**config.mk**
```make
export PLATFORM = asap7
export DESIGN_NAME = audio_clk_gen
export DESIGN_NICKNAME = d
export VERILOG_FILES = /design/src/rtl/audio_clk_pkg.sv /design/src/rtl/audio_clk_gen_clk_div_core.sv /design/src/rtl/audio_clk_gen.sv
export SDC_FILE = /design/constraint.sdc
export NUM_CORES = 1
export LEC_CHECK = 0
export BUFFER_PORTS_ARGS = -buffer_cell BUFx2_ASAP7_75t_R
export CORE_ASPECT_RATIO = 1.25
export CORE_MARGIN = 1
export CORE_UTILIZATION = 44
export CORNER = BC
export DETAILED_ROUTE_END_ITERATION = 10
export PLACE_DENSITY = 0.64
export SLEW_MARGIN = 20
export SYNTH_ARGS = -nofsm -noshare
export SYNTH_HDL_FRONTEND = slang
export SYNTH_SLANG_ARGS = --single-unit
```
**constraint.sdc**
```tcl
# times in ps, capacitances in fF
create_clock -name clk_in -period 450 [get_ports clk_in]
set_clock_uncertainty 20 [all_clocks]
set_input_delay 45 -clock clk_in [delete_from_list [all_inputs] [get_ports clk_in]]
set_output_delay 45 -clock clk_in [all_outputs]
set_load 2 [all_outputs]
```
**src/rtl/audio_clk_pkg.sv**
```systemverilog
// Shared constants for the audio bit-clock / word-select generator.
package audio_clk_pkg;
  localparam int AC_DIV_W        = 8;
  localparam int AC_LR_W         = 6;
  localparam int AC_DEF_BCLK_DIV = 4;
  localparam int AC_DEF_LR_DIV   = 32;
  localparam int AC_MIN_BCLK_DIV = 2;
  localparam int AC_MIN_LR_DIV   = 1;
endpackage

```
**src/rtl/audio_clk_gen_clk_div_core.sv**
```systemverilog
// Programmable divider stage: wrapping counter with a registered level and
// rise/fall strobes. Threshold mode for BCLK duty, toggle-on-wrap for LRCLK.
module clk_div_core
  import audio_clk_pkg::*;
#(
  parameter int W         = AC_DIV_W,
  parameter int MIN_RATIO = AC_MIN_BCLK_DIV,
  parameter bit TOGGLE    = 1'b0
) (
  input  logic         clk_in,
  input  logic         reset,
  input  logic         run,
  input  logic         advance,
  input  logic [W-1:0] ratio,
  output logic         level,
  output logic         rise,
  output logic         fall,
  output logic         fall_next
);
  localparam logic [W-1:0] MIN_W = W'(MIN_RATIO);

  logic [W-1:0] cnt_q, cnt_d, r_eff, half, last;
  logic         level_q, level_d, rise_q, rise_d, fall_q, fall_d, wrap;

  always_comb begin
    r_eff   = (ratio < MIN_W) ? MIN_W : ratio;
    half    = (r_eff >> 1) + {{(W-1){1'b0}}, r_eff[0]};
    last    = r_eff - W'(1);
    wrap    = (cnt_q == last);
    cnt_d   = cnt_q;
    level_d = level_q;
    if (!run) begin
      cnt_d   = '0;
      level_d = 1'b0;
    end else if (advance) begin
      cnt_d = wrap ? '0 : cnt_q + W'(1);
      // level tracks the new count so it changes in the same cycle as cnt
      if (TOGGLE) level_d = wrap ? ~level_q : level_q;
      else        level_d = (cnt_d >= half);
    end
    rise_d = run & level_d & ~level_q;
    fall_d = run & ~level_d & level_q;
  end

  always_ff @(posedge clk_in or posedge reset) begin
    if (reset) begin
      cnt_q   <= '0;
      level_q <= 1'b0;
      rise_q  <= 1'b0;
      fall_q  <= 1'b0;
    end else begin
      cnt_q   <= cnt_d;
      level_q <= level_d;
      rise_q  <= rise_d;
      fall_q  <= fall_d;
    end
  end

  assign level     = level_q;
  assign rise      = rise_q;
  assign fall      = fall_q;
  assign fall_next = fall_d;
endmodule

```
**src/rtl/audio_clk_gen.sv**
```systemverilog
// I2S-style clock generator: BCLK divided from clk_in, LRCLK divided from
// BCLK falling edges, ratios double-buffered and swapped at frame boundaries.
module audio_clk_gen
  import audio_clk_pkg::*;
#(
  parameter int DIV_W        = AC_DIV_W,
  parameter int LR_W         = AC_LR_W,
  parameter int DEF_BCLK_DIV = AC_DEF_BCLK_DIV,
  parameter int DEF_LR_DIV   = AC_DEF_LR_DIV
) (
  input  logic             clk_in,
  input  logic             reset,
  input  logic             enable,
  input  logic             load,
  input  logic [DIV_W-1:0] div_bclk,
  input  logic [LR_W-1:0]  div_lr,
  output logic             bclk_out,
  output logic             bclk_rise,
  output logic             bclk_fall,
  output logic             lrclk_out,
  output logic             frame_start
);
  logic [DIV_W-1:0] shd_bclk_q, shd_bclk_d, act_bclk_q, act_bclk_d;
  logic [LR_W-1:0]  shd_lr_q, shd_lr_d, act_lr_q, act_lr_d;
  logic             apply, bclk_fall_next, lr_rise_unused, lr_fall_next_unused;

  // The active ratio fed to the cores is the next-cycle value, so the
  // frame_start cycle (both counters at 0) already runs on the new ratio.
  always_comb begin
    shd_bclk_d = load ? div_bclk : shd_bclk_q;
    shd_lr_d   = load ? div_lr   : shd_lr_q;
    apply      = !enable || frame_start;
    act_bclk_d = apply ? shd_bclk_q : act_bclk_q;
    act_lr_d   = apply ? shd_lr_q   : act_lr_q;
  end

  always_ff @(posedge clk_in or posedge reset) begin
    if (reset) begin
      shd_bclk_q <= DIV_W'(DEF_BCLK_DIV);
      act_bclk_q <= DIV_W'(DEF_BCLK_DIV);
      shd_lr_q   <= LR_W'(DEF_LR_DIV);
      act_lr_q   <= LR_W'(DEF_LR_DIV);
    end else begin
      shd_bclk_q <= shd_bclk_d;
      act_bclk_q <= act_bclk_d;
      shd_lr_q   <= shd_lr_d;
      act_lr_q   <= act_lr_d;
    end
  end

  clk_div_core #(.W(DIV_W), .MIN_RATIO(AC_MIN_BCLK_DIV), .TOGGLE(1'b0)) u_bclk (
    .clk_in    (clk_in),
    .reset     (reset),
    .run       (enable),
    .advance   (1'b1),
    .ratio     (act_bclk_d),
    .level     (bclk_out),
    .rise      (bclk_rise),
    .fall      (bclk_fall),
    .fall_next (bclk_fall_next)
  );

  clk_div_core #(.W(LR_W), .MIN_RATIO(AC_MIN_LR_DIV), .TOGGLE(1'b1)) u_lr (
    .clk_in    (clk_in),
    .reset     (reset),
    .run       (enable),
    .advance   (bclk_fall_next),
    .ratio     (act_lr_d),
    .level     (lrclk_out),
    .rise      (lr_rise_unused),
    .fall      (frame_start),
    .fall_next (lr_fall_next_unused)
  );
endmodule
```
---- Word level (Yosys, flattened, before mapping) ----
Cells that the tools add are included.
word-level totals
  register bits ........................... 47
  latch bits .............................. 0
  bits in writable memories ............... 0
  bits in read-only memories .............. 0
  input port bits ......................... 18
  output and inout bits ................... 5
  word-level logic and storage cells ...... 47
  memories ................................ 0
cells by class
  add/sub/neg operators ................... 5
  multiply operators ...................... 0
  divide/modulo/power cells ............... 0
  magnitude comparators ................... 3
  equality and inequality tests ........... 3
  shift-type cells ........................ 0
  mux-type cells .......................... 13
  bitwise logic cells ..................... 10
  reduce and logical (&&, ||, !) cells .... 2
operators with widths
  operator                                                                       number
  8-bit two-way mux                                                              4
  6-bit two-way mux                                                              5
  7-bit by 1-bit adder with 8-bit output                                         1
  8-bit by 1-bit adder with 8-bit output (second input constant)                 1
  8-bit == test                                                                  1
  8-bit greater-or-equal comparator                                              1
  8-bit by 2-bit less-than comparator with 1-bit output (second input constant)  1
  8-bit by 1-bit subtractor with 8-bit output (second input constant)            1
  6-bit by 1-bit adder with 6-bit output (second input constant)                 1
  1-bit bitwise AND                                                              6
  6-bit == test                                                                  1
  6-bit by 1-bit less-than comparator with 1-bit output (second input constant)  1
  6-bit by 1-bit subtractor with 6-bit output (second input constant)            1
  1-bit two-way mux                                                              4
  1-bit inverter                                                                 4
  2-bit by 1-bit inequality test with 1-bit output (second input constant)       1
  1-bit zero test                                                                1
  1-bit logical OR                                                               1

---- Logic depth before layout (Yosys ltp) ----
Gate-level depths: netlist of the first run.
  word-level depth ........................ 18
  gate-level depth with buffers ........... 17

---- Modules after synthesis ----
Synthesis of the first run repeated with hierarchy kept, for this count alone.
second synthesis, totals
  cells, all modules ...................... 347
  area, all modules ....................... 48.201 um^2
modules (own cells, without submodules)
  module                  times used  cells an instance  area each (um^2)  sequential area each (um^2)
  clk_div_core at u_bclk  1           177                21.112            4.170
  audio_clk_gen           1           94                 17.277            10.614
  clk_div_core at u_lr    1           76                 9.812             3.412

---- Worst setup path after synthesis of the first run ----
No wires, ideal clock.
  path kind ............................... register to register
  start point ............................. register u_lr.fall_q (netlist: u_lr.fall)
  end point ............................... register u_lr.cnt_q[2]
  setup time .............................. 14.5 ps
  arrival ................................. 353.7 ps
  required time ........................... 415.5 ps
  setup slack ............................. 61.8 ps
  cell stages (with the launch flop) ...... 15
  period minus slack after synthesis ...... 388.2 ps
  path through ............................ DFFASRHQNx1 > BUFx6f > AND4x1 > AO21x1 > AND4x2 > OA21x2 > XNOR2x1 > AND5x2 > AND2x2 > AO221x1 > OA21x2 > OA21x2 > BUFx6f > AND5x1 > OR3x2
between the ends
  cells in the longest elaborated chain, start to end .. 13
  elaborated cells between the ends (all ways) .. 22
  classes of those cells .................. 3 x add/sub; 3 x order compare; 3 x eq/ne; 9 x mux; 3 x bitwise; 1 x reduce/logical
RTL lines
  element                                                            line                              text
  start, declared                                                    audio_clk_gen_clk_div_core.sv:23  logic level_q, level_d, rise_q, rise_d, fall_q, fall_d, wrap;
  start signal, assigned                                             audio_clk_gen_clk_div_core.sv:55  fall_q <= fall_d;
  1-bit logical OR (*)                                               audio_clk_gen.sv:32               apply = !enable || frame_start;
  8-bit two-way mux                                                  audio_clk_gen.sv:33               act_bclk_d = apply ? shd_bclk_q : act_bclk_q;
  8-bit by 2-bit less-than comparator with 1-bit output              audio_clk_gen_clk_div_core.sv:26  r_eff = (ratio < MIN_W) ? MIN_W : ratio;
  8-bit two-way mux                                                  audio_clk_gen_clk_div_core.sv:26
  8-bit by 1-bit subtractor with 8-bit output                        audio_clk_gen_clk_div_core.sv:28  last = r_eff - W'(1);
  8-bit == test                                                      audio_clk_gen_clk_div_core.sv:29  wrap = (cnt_q == last);
  8-bit two-way mux                                                  audio_clk_gen_clk_div_core.sv:36  cnt_d = wrap ? '0 : cnt_q + W'(1);
  8-bit greater-or-equal comparator                                  audio_clk_gen_clk_div_core.sv:39  else level_d = (cnt_d >= half);
  1-bit two-way mux                                                  audio_clk_gen_clk_div_core.sv:32  if (!run) begin
  1-bit inverter                                                     audio_clk_gen_clk_div_core.sv:42  fall_d = run & ~level_d & level_q;
  1-bit bitwise AND (2 in a row)                                     audio_clk_gen_clk_div_core.sv:42
  2-bit by 1-bit inequality test with 1-bit output (no source line)  -
  end signal, assigned                                               audio_clk_gen_clk_div_core.sv:52  cnt_q <= cnt_d;
  end, declared                                                      audio_clk_gen_clk_div_core.sv:22  logic [W-1:0] cnt_q, cnt_d, r_eff, half, last;
Mark *: on every way between the ends. The rest lies on a longest branch, timed or not. The select of a mux whose other input is x is not followed.
A chain may end at the register's enable or synchronous reset.

---- Final worst setup path of the first run ----
Same ends and word-level chain as after synthesis.

==> impl_metrics.json, run 1 <==
{
  "status": "finished clean",
  "leakagePower_nw": 27.8,
  "synth_area_per_cell_um2": 0.139,
  "use_m3_pct": 15.3,
  "syn_inst": 333,
  "clk_path_buf_depth": 2,
  "synth_commonest_cells": "47 x DFFASRHQNx1, 32 x AND3x1, 31 x INVx1",
  "period_share_pct": 93.0,
  "slew_headroom_pct": 47.5,
  "grt_remaining_overflow": 0,
  "h-tree-depth": 2,
  "grt_use_total_pct": 6.90,
  "crit_type": "reg -> reg",
  "reg2reg_from": "u_lr.fall",
  "rows": 42,
  "clk_pin_slew_ps": 21,
  "n_fill_cell": 587,
  "crit_arrival_ps": 438,
  "gr-usage-m2_pct": 14.3,
  "power_uw": 378,
  "p_per_area_mw_per_mm2": 7120,
  "wl_per_cell_um": 1.65,
  "grt_busiest_layer": "M3",
  "critPathMaxFanout": 12,
  "final.setup.tns_ps": 0,
  "synthTopCellsByArea": "DFFASRHQNx1 38%, XNOR2x2 7.3%, AND3x1 6.0%",
  "area_growth_pct": 14.3,
  "hold_viol": 0,
  "numCtsBuffers": 5,
  "worstHoldPathType": "in -> async",
  "n_antenna_cell": 0,
  "yosysWarnings": 1,
  "setup_viol": 0,
  "gp_congestion": 0.561,
  "crit_required_ps": 470,
  "synthArstFlopShare_pct": 100,
  "use_m4_pct": 1.64,
  "r2r_cells": 13,
  "die-area_um2": 151,
  "drive_above_1_share_pct": 33.7,
  "synth-main-ff-cell": "DFFASRHQNx1",
  "ys_seq_area_share_pct": 38.4,
  "drt-initial-drc-count": 53,
  "cts_tree": "built",
  "port_buffers": 22,
  "worstMarginPinSlew_ps": 168,
  "vias": 3110,
  "fin_crit_ps": 418,
  "cp-startpoint": "u_lr.fall",
  "ys_ff_latch": 47,
  "reg2reg_to": "u_lr.cnt_q[2]",
  "worstSetupEndpoint": "u_lr.cnt_q[2]",
  "multi_input_comb_area_um2": 25.0,
  "root_buffer": "BUFx4",
  "hpwlAfterDp_um": 636,
  "die_h_um": 13.5,
  "startpoint_type": "flip-flop",
  "layout.cells.non_filler": 494,
  "synth.most_common_cell": "DFFASRHQNx1",
  "drv_cap": 0,
  "dpl_worst_slack_ps": 23.4,
  "vias_per_cell": 6.30,
  "drc_errors": 0,
  "start_util_pct": 44.9,
  "timing.final.max_slew_violations": 0,
  "numClockSinks": 47,
  "rrSetupSlack_ps": 32,
  "setup_ws_ps": 31.6,
  "rsz0062_at_grt": "no",
  "core-area_um2": 103,
  "synth.cell_area_um2": 46.5,
  "cp-end-kind": "flip-flop",
  "regArea_um2": 17.8,
  "synth_cell_types": 39,
  "yosysTopAreaCell": "DFFASRHQNx1",
  "ir_worst_vdd_mv": 2.85,
  "grt_start_max_net_pins": 29,
  "nets": 427,
  "grt_pass1_vias": 2892,
  "io_pins": 23,
  "fmax_mhz": 2390,
  "clk_latency_ps": 44,
  "place_inst": 472,
  "utilization_pct": 51.3,
  "synth_top_area_share_pct": 38.4,
  "grt_pass1_wl_um": 1350,
  "die_w_um": 11.2,
  "drt_wl_total_um": 817,
  "ant_nets": 0,
  "firstDrtPassIters": 4
}
## cell type report
class,count,share of cell area [%]
Clock buffer,7,1.73
Inverter,33,2.77
Timing Repair Buffer,44,6.26
Sequential cell,47,33.6
Tap cell,84,4.61
Tie cell,47,3.87
Multi-Input combinational cell,231,47.0
Clock inverter,1,0.137
## metrics by stage
| stage | cell area (um2) | hold WS (ps) |
|---|---|---|
| floorplan | 48.5 | 22.3 |
| global placement | 51.1 | 26.0 |
| detailed placement | 51.1 | 26.8 |
| CTS | 53.1 | 4.29 |
| global route | 53.1 | 3.09 |
| finish | 53.1 | 3.88 |
## how the worst min path moves through the flow
stage	startpoint	to	slack (ps)	depth (start not counted)
6_report	reset	u_bclk.level	4	2
5_1_grt	div_bclk[1]	shd_bclk_q[1]	3	3
4_1_cts	div_bclk[3]	shd_bclk_q[3]	4	3
3_5_place_dp	shd_lr_q[0]	act_lr_q[0]	27	1
3_3_place_gp	shd_lr_q[0]	act_lr_q[0]	26	1
2_1_floorplan	shd_lr_q[0]	act_lr_q[0]	22	1
## cell families (layout without fill, tap and decap cells)
kind of cell	Yosys count	after routing	synth area share, %
compound gates	78	78	18.1
xor+xnor	28	28	9.76
fa+ha+maj	1	1	0.282
buf+inv	54	85	7.78
flops	47	47	38.4
other cells	1	47	0.0942
simple gates	124	124	25.6
## critical path, stage by stage, from the launching register on
cell	delay (ps)
DFFASRHQNx1	61
BUFx3	24
AND3x1	18
AO21x1	28
AND4x1	34
AND2x2	19
XNOR2x1	16
AND5x2	37
NAND2x2	21
AND3x1	20
OR5x1	31
OA21x2	30
AND5x1	25
OR3x2	23
## where the power goes
part	switching, mW	internal [mW]
Clock	0.0518	0.0528
Combinational	0.0583	0.0641
Sequential	0.0158	0.135
## layout by cell type (no fill, tap or decap), drive strengths merged, types with 2 or more instances in the layout
| cell type | instances |
|---|---|
| BUF | 51 |
| DFFASRHQN | 47 |
| TIEHI | 47 |
| INV | 34 |
| AND3 | 32 |
| OA21 | 24 |
| XNOR2 | 24 |
| AO21 | 23 |
| NAND2 | 22 |
| AND2 | 15 |
| AOI21 | 15 |
| OR3 | 14 |
| NOR2 | 12 |
| AND4 | 11 |
| OR2 | 7 |
| OAI21 | 5 |
| OA211 | 4 |
| NOR3 | 4 |
| XOR2 | 4 |
| OAI22 | 3 |
| NAND3 | 2 |
| OR5 | 2 |
| AND5 | 2 |
## routing by layer
metal	vias to the layer above	wire length [um]
M7	-	0
M6	0	0
M5	2	24
M4	26	43
M3	129	448
M2	1731	300
M1	1222	-
## state kept, by name, summed over array words and instances (netlist names)
| register | flops |
|---|---|
| shd_lr_q | 6 |
| u_lr.level | 1 |
| u_lr.fall | 1 |
| u_lr.cnt_q | 6 |
| act_bclk_q | 8 |
| u_bclk.level | 1 |
| u_bclk.fall | 1 |
| shd_bclk_q | 8 |
| u_bclk.rise | 1 |
| act_lr_q | 6 |
| u_bclk.cnt_q | 8 |
## timing repair
| action | CTS | global route |
|---|---|---|
| hold buffers | 14 | 0 |
| gates resized for setup | 0 | 0 |
| hold endpoints to repair | 14 | 0 |
| setup buffers | 0 | 0 |
Note: power is estimated with default switching activity, not from simulation.
==> run 2: changes to the inputs <==
--- a/config.mk
+++ b/config.mk
@@ -5,6 +5,7 @@
 export SDC_FILE = /design/constraint.sdc
 export NUM_CORES = 1
 export LEC_CHECK = 0
+export ABC_AREA = 1
 export BUFFER_PORTS_ARGS = -buffer_cell BUFx2_ASAP7_75t_R
 export CORE_ASPECT_RATIO = 1.25
 export CORE_MARGIN = 1
==> run 2 against run 1 <==
Effect of this change: die area up 13%; sequential share of layout area decreased by 5.9 points; combinational power up 36%; largest cell class unchanged.
==> impl_metrics.json, run 2 <==
{
  "vias": 3545,
  "synth_area_per_cell_um2": 0.131,
  "clk_pin_slew_ps": 24,
  "cp-end-kind": "flip-flop",
  "ys_ff_latch": 47,
  "reg_top3": "act_bclk_q (8), shd_bclk_q (8), u_bclk.cnt_q (8)",
  "area_growth_pct": 20.4,
  "h-tree-depth": 2,
  "vias_per_cell": 5.76,
  "gp_congestion": 0.513,
  "setup_ws_ps": 19.4,
  "synth-simple-area-share_pct": 35.5,
  "hpwlAfterDp_um": 709,
  "synth_top_area_share_pct": 33.3,
  "utilization_pct": 53.9,
  "drt_wl_total_um": 920,
  "ir_worst_vdd_mv": 1.88,
  "drt-initial-drc-count": 60,
  "status": "finished clean",
  "worstPathCellList": "NAND2x2 -> BUFx6f -> NAND2x1 -> NAND2x2 -> NAND2x1 -> NOR2x1 -> AOI21x1 -> NAND2x2 -> OAI21x1 -> AO21x1 -> NAND2x1 -> NAND2x2 -> OAI21x1 -> XOR2x2 -> NAND2x2 -> OAI21x1 -> AOI21x1 -> AOI21x1 -> BUFx6f -> NAND2x1 -> NAND2x1",
  "rrSetupSlack_ps": 19,
  "synth_comb_area_leader": "simple AND/OR/NAND/NOR gates",
  "max_stage_delay_ps": 55,
  "die-area_um2": 170,
  "grt_pass1_wl_um": 1550,
  "port_buffers": 22,
  "crit_arrival_ps": 442,
  "worstSetupEndpoint": "u_lr.cnt_q[4]",
  "grt_start_max_net_pins": 29,
  "numCtsBuffers": 5,
  "die_w_um": 11.9,
  "fmax_mhz": 2320,
  "leakagePower_nw": 34.8,
  "rows": 45,
  "wl_per_cell_um": 1.50,
  "root_buffer": "BUFx4",
  "synth_commonest_cells": "59 x NAND2x1, 56 x INVx1, 52 x NOR2x1",
  "hold_viol": 0,
  "firstDrtPassIters": 4,
  "die_h_um": 14.3,
  "final_cell_mix": "58 x NAND2x1, 56 x INVx1, 52 x NOR2x1",
  "crit_type": "reg -> reg",
  "synth.most_common_cell": "NAND2x1",
  "reg2reg_to": "u_lr.cnt_q[4]",
  "min_from": "div_bclk[4]",
  "setup_viol": 0,
  "r2r_cells": 21,
  "wl_m2_um": 337,
  "crit_required_ps": 461,
  "grt_use_total_pct": 7.03,
  "synth-main-ff-cell": "DFFASRHQNx1",
  "io_pins": 23,
  "synth_fa_ha_area_share_pct": 0,
  "rsz0062_at_grt": "no",
  "synth.cell_area_um2": 53.5,
  "drc_errors": 0,
  "start_util_pct": 44.8,
  "synthTopCellsByArea": "DFFASRHQNx1 33%, NAND2x1 9.7%, NOR2x1 8.5%",
  "startpoint_type": "flip-flop",
  "yosysWarnings": 1,
  "yosysTopAreaCell": "DFFASRHQNx1",
  "cp-startpoint": "u_lr.fall",
  "worstHoldPathType": "in -> reg",
  "timing.final.max_slew_violations": 0,
  "slew_headroom_pct": 46.0,
  "dpl_worst_slack_ps": -4.03,
  "cts_tree": "built",
  "layout_commonest_cell": "NAND2x1",
  "ant_nets": 0,
  "synth_cell_types": 26,
  "final.setup.tns_ps": 0,
  "fin_crit_ps": 431,
  "worstMarginPinSlew_ps": 173,
  "reg2reg_from": "u_lr.fall",
  "grt_remaining_overflow": 0,
  "dr_wl_m3_um": 531,
  "syn_inst": 408,
  "power_uw": 398,
  "grt_pass1_vias": 3450,
  "drv_cap": 0,
  "p_per_area_mw_per_mm2": 6190,
  "critPathMaxFanout": 8,
  "slowest_stage": "DFFASRHQNx1",
  "wl_m4_um": 26,
  "synthArstFlopShare_pct": 100,
  "numClockSinks": 47,
  "drive_above_1_share_pct": 28.2,
  "clk_latency_ps": 46,
  "yosys.area_share.xor_xnor_pct": 8.70,
  "period_share_pct": 95.7,
  "clk_path_buf_depth": 2,
  "ys_seq_area_share_pct": 33.3,
  "nets": 542,
  "synth_compound_area_share_pct": 15.3,
  "core-area_um2": 119,
  "n_antenna_cell": 0
}
[run 2: cell types whose count changed in the layout (fill, tap and decap cells not counted), moves of 10 or more]
| cell | before | now |
|---|---|---|
| NAND2x2 | 2 | 12 |
| NAND2x1 | 20 | 58 |
| OAI21x1 | 5 | 23 |
| NAND3x1 | 2 | 17 |
| OA21x2 | 24 | 4 |
| BUFx3 | 8 | 20 |
| NOR2x1 | 12 | 52 |
| AND3x1 | 32 | 22 |
| OR3x1 | 13 | 0 |
| AOI21x1 | 15 | 25 |
| BUFx2 | 36 | 47 |
| INVx1 | 31 | 56 |
| XOR2x2 | 4 | 27 |
| XNOR2x2 | 21 | 2 |
[run 2: stage by stage]
step | hold WS (ps) | cells | cell area [um2]
2_1_floorplan | 20.9 | 454 | 55.5
3_3_place_gp | 23.7 | 566 | 59.6
3_5_place_dp | 23.7 | 566 | 59.6
4_1_cts | 0.0271 | 596 | 62.6
5_1_grt | 0.143 | 615 | 64.4
6_report | 1.13 | 615 | 64.4
[run 2: worst min path at each step]
stage | end | slack (ps) | depth (start not counted)
6_report | shd_bclk_q[4] | 1 | 3
5_1_grt | shd_bclk_q[4] | 0.1 | 3
4_1_cts | shd_bclk_q[3] | 0.03 | 3
3_5_place_dp | act_lr_q[0] | 24 | 1
3_3_place_gp | act_lr_q[0] | 24 | 1
2_1_floorplan | act_lr_q[0] | 21 | 1
[run 2: per-layer routing]
metal / GRT usage [%] / part of all wire [%]
M6: 0 / 0
M4: 1.16 / 2.8
M5: 1.96 / 2.7
M3: 16.1 / 58
M7: 0 / 0
M2: 14.5 / 37
[run 2: final cells by class]
| class | instances | area, um2 |
|---|---|---|
| flip-flops and latches | 47 | 17.8 |
| fillers | 654 | 55.0 |
| clock inverters | 3 | 0.729 |
| well taps | 90 | 2.62 |
| multi-input cells | 290 | 31.9 |
| clock buffers | 5 | 0.510 |
| inverters | 60 | 2.71 |
| repair buffers | 73 | 6.05 |
| tie cells | 47 | 2.06 |
[run 2: logic make-up after synthesis]
family          after synthesis
simple gates                184
flops                        47
xor+xnor                     29
other cells                   1
buf+inv                      70
compound gates               77
[run 2: critical path: cells and delay by family, from the launching register on]
kind	cells	cell delay, ps
AO/OA/AOI/OAI	7	122
flip-flops	1	55
buffers and inverters	2	38
XOR/XNOR	1	34
AND/OR/NAND/NOR	11	141
[run 2: repair_timing]
item / CTS / global route
gates resized for setup: 0 / 1
pin swaps: 1 / 13
hold buffers: 19 / 6
gates cloned: 0 / 0
hold endpoints to repair: 14 / 6
setup buffers: 3 / 13
endpoints found under the setup margin: 6 / 6
[run 2: power breakdown]
group	total [mW]	switching [mW]	internal, mW
sequential	0.138	0.0106	0.128
clock	0.0939	0.0611	0.0329
combinational	0.166	0.0949	0.0714
==> run 3: changes to the inputs <==
--- a/config.mk
+++ b/config.mk
@@ -6,13 +6,13 @@
 export NUM_CORES = 1
 export LEC_CHECK = 0
 export ABC_AREA = 1
-export BUFFER_PORTS_ARGS = -buffer_cell BUFx2_ASAP7_75t_R
 export CORE_ASPECT_RATIO = 1.25
 export CORE_MARGIN = 1
 export CORE_UTILIZATION = 44
 export CORNER = BC
 export DETAILED_ROUTE_END_ITERATION = 10
-export PLACE_DENSITY = 0.64
+export DONT_BUFFER_PORTS = 1
+export PLACE_DENSITY = 0.62
 export SLEW_MARGIN = 20
 export SYNTH_ARGS = -nofsm -noshare
 export SYNTH_HDL_FRONTEND = slang
==> run 3 against run 2 <==
Effect of this change: flip-flop and latch count is the same; register-to-register slack got worse by 5 ps; sequential share of layout area is 0.56 points higher; sequential power about the same; first-iteration DRC count increased by 3.3%; highest routed layer unchanged; via count down 1.1%.
==> impl_metrics.json, run 3 (same netlist as run 2, synthesis figures left out) <==
{
  "crit_type": "reg -> reg",
  "n_antenna_cell": 0,
  "nets": 529,
  "drc_errors": 0,
  "start_util_pct": 44.8,
  "grt_start_max_net_pins": 30,
  "root_buffer": "BUFx4",
  "clk_latency_ps": 46,
  "clk_pin_slew_ps": 25,
  "worstMarginPinSlew_ps": 197,
  "firstDrtPassIters": 3,
  "crit_arrival_ps": 447,
  "core-area_um2": 119,
  "rows": 45,
  "setup_viol": 0,
  "hpwlAfterDp_um": 701,
  "multi_input_comb_area_um2": 31.8,
  "ant_nets": 0,
  "port_buffers": 0,
  "die_w_um": 11.9,
  "p_per_area_mw_per_mm2": 6280,
  "die-area_um2": 170,
  "die_h_um": 14.3,
  "grt_use_total_pct": 7.00,
  "layout_commonest_cell": "NAND2x1",
  "h-tree-depth": 2,
  "leakagePower_nw": 33.9,
  "dr_wl_m3_um": 542,
  "clk_path_buf_depth": 2,
  "grt_pass1_wl_um": 1540,
  "wl_per_cell_um": 1.54,
  "vias": 3505,
  "critPathMaxFanout": 7,
  "whs_ps": 0.684,
  "worstHoldPathType": "in -> reg",
  "io_pins": 23,
  "cp-end-kind": "flip-flop",
  "fin_crit_ps": 435,
  "slew_headroom_pct": 38.4,
  "drive_above_1_share_pct": 26.2,
  "n_fill_cell": 651,
  "ir_worst_vdd_mv": 1.85,
  "grt_remaining_overflow": 0,
  "dpl_worst_slack_ps": 1.41,
  "area_growth_pct": 18.0,
  "wl_m2_um": 328,
  "startpoint_type": "flip-flop",
  "drt-initial-drc-count": 62,
  "timing.final.max_slew_violations": 0,
  "gp_congestion": 0.534,
  "grt_pass1_vias": 3314,
  "numClockSinks": 47,
  "wl_m4_um": 32,
  "cts_tree": "built",
  "hold_viol": 0,
  "fmax_mhz": 2300,
  "drt_wl_total_um": 930,
  "status": "finished clean",
  "vias_per_cell": 5.82,
  "numCtsBuffers": 5,
  "drv_cap": 0,
  "period_share_pct": 96.7,
  "final_cell_mix": "59 x NAND2x1, 56 x INVx1, 52 x NOR2x1, 47 x DFFASRHQNx1, 47 x TIEHIx1",
  "regArea_um2": 17.8,
  "reg_top3": "act_bclk_q (8), shd_bclk_q (8), u_bclk.cnt_q (8)",
  "crit_required_ps": 462,
  "setup_ws_ps": 14.9
}
## run 3: per-layer routing
metal  share of wire, %  GRT usage, %  vias to the layer above
M7                    0             0                        -
M6                    0             0                        0
M5                  2.9          2.00                        0
M4                  3.4          1.21                       26
M3                   58          16.3                       89
M2                   35          13.9                     1957
M1                    -             -                     1433
## run 3: what timing repair did
item	4_1_cts	5_1_grt
setup buffers	1	14
resized for setup	1	2
endpoints found under the setup margin	6	7
pin swaps	1	9
hold endpoints to repair	19	6
hold buffers	33	6
## run 3: layout make-up
cell class | instances | area share (%)
Tap cell | 90 | 4.16
Multi-Input combinational cell | 290 | 50.4
Tie cell | 47 | 3.26
Inverter | 60 | 4.30
Clock buffer | 5 | 0.809
Sequential cell | 47 | 28.2
Timing Repair Buffer | 60 | 7.97
Clock inverter | 3 | 0.855
## run 3: worst paths after layout
kind                                  start         endpoint  slack, ps  cells after the start
worst max-delay path              u_lr.fall    u_lr.cnt_q[1]         15                     24
worst min-delay path            div_bclk[5]    shd_bclk_q[5]        0.7                      3
worst max register to register    u_lr.fall    u_lr.cnt_q[1]         15                     24
worst min register to register  shd_lr_q[0]      act_lr_q[0]         24                      1
max in group asynchronous             reset  u_bclk.cnt_q[5]        322                      2
min in group asynchronous             reset    act_bclk_q[7]         13                      1
## run 3: power by group
| group | switching (mW) | internal [mW] | total, mW |
|---|---|---|---|
| Combinational | 0.0933 | 0.0704 | 0.164 |
| Clock | 0.0610 | 0.0331 | 0.0942 |
| Sequential | 0.0109 | 0.128 | 0.139 |
| Total | 0.165 | 0.231 | 0.396 |
## run 3: critical path, stage by stage, from the launching register on
cell and delay (ps):
DFFASRHQNx1 54, NAND2x2 19, BUFx3 18, INVx2 5, NAND2x1 11, NAND2x2 13
INVx4 11, NOR2x2 15, AOI21x1 25, NAND2x2 17, NAND2x1 12, XOR2x2 26
NAND2x1 7, NOR2x1 13, NAND3x2 16, NAND2x1 18, NOR2x1 15, NOR2x1 15
NAND2x1 9, NOR2x1 10, AOI21x1 16, AOI21x1 13, BUFx6f 19, NAND2x1 8
NAND2x1 9
## run 3: through the flow
stage	util, %	cells	instance area [um2]	total power [mW]	setup TNS (ps)
6_report	52.9	602	63.1	0.396	0
5_1_grt	52.9	602	63.1	0.410	-5.93
4_1_cts	51.3	582	61.3	0.394	0
3_5_place_dp	48.3	540	57.6	0.290	0
3_3_place_gp	48.3	540	57.6	0.290	0
2_1_floorplan	-	454	55.5	0.281	0
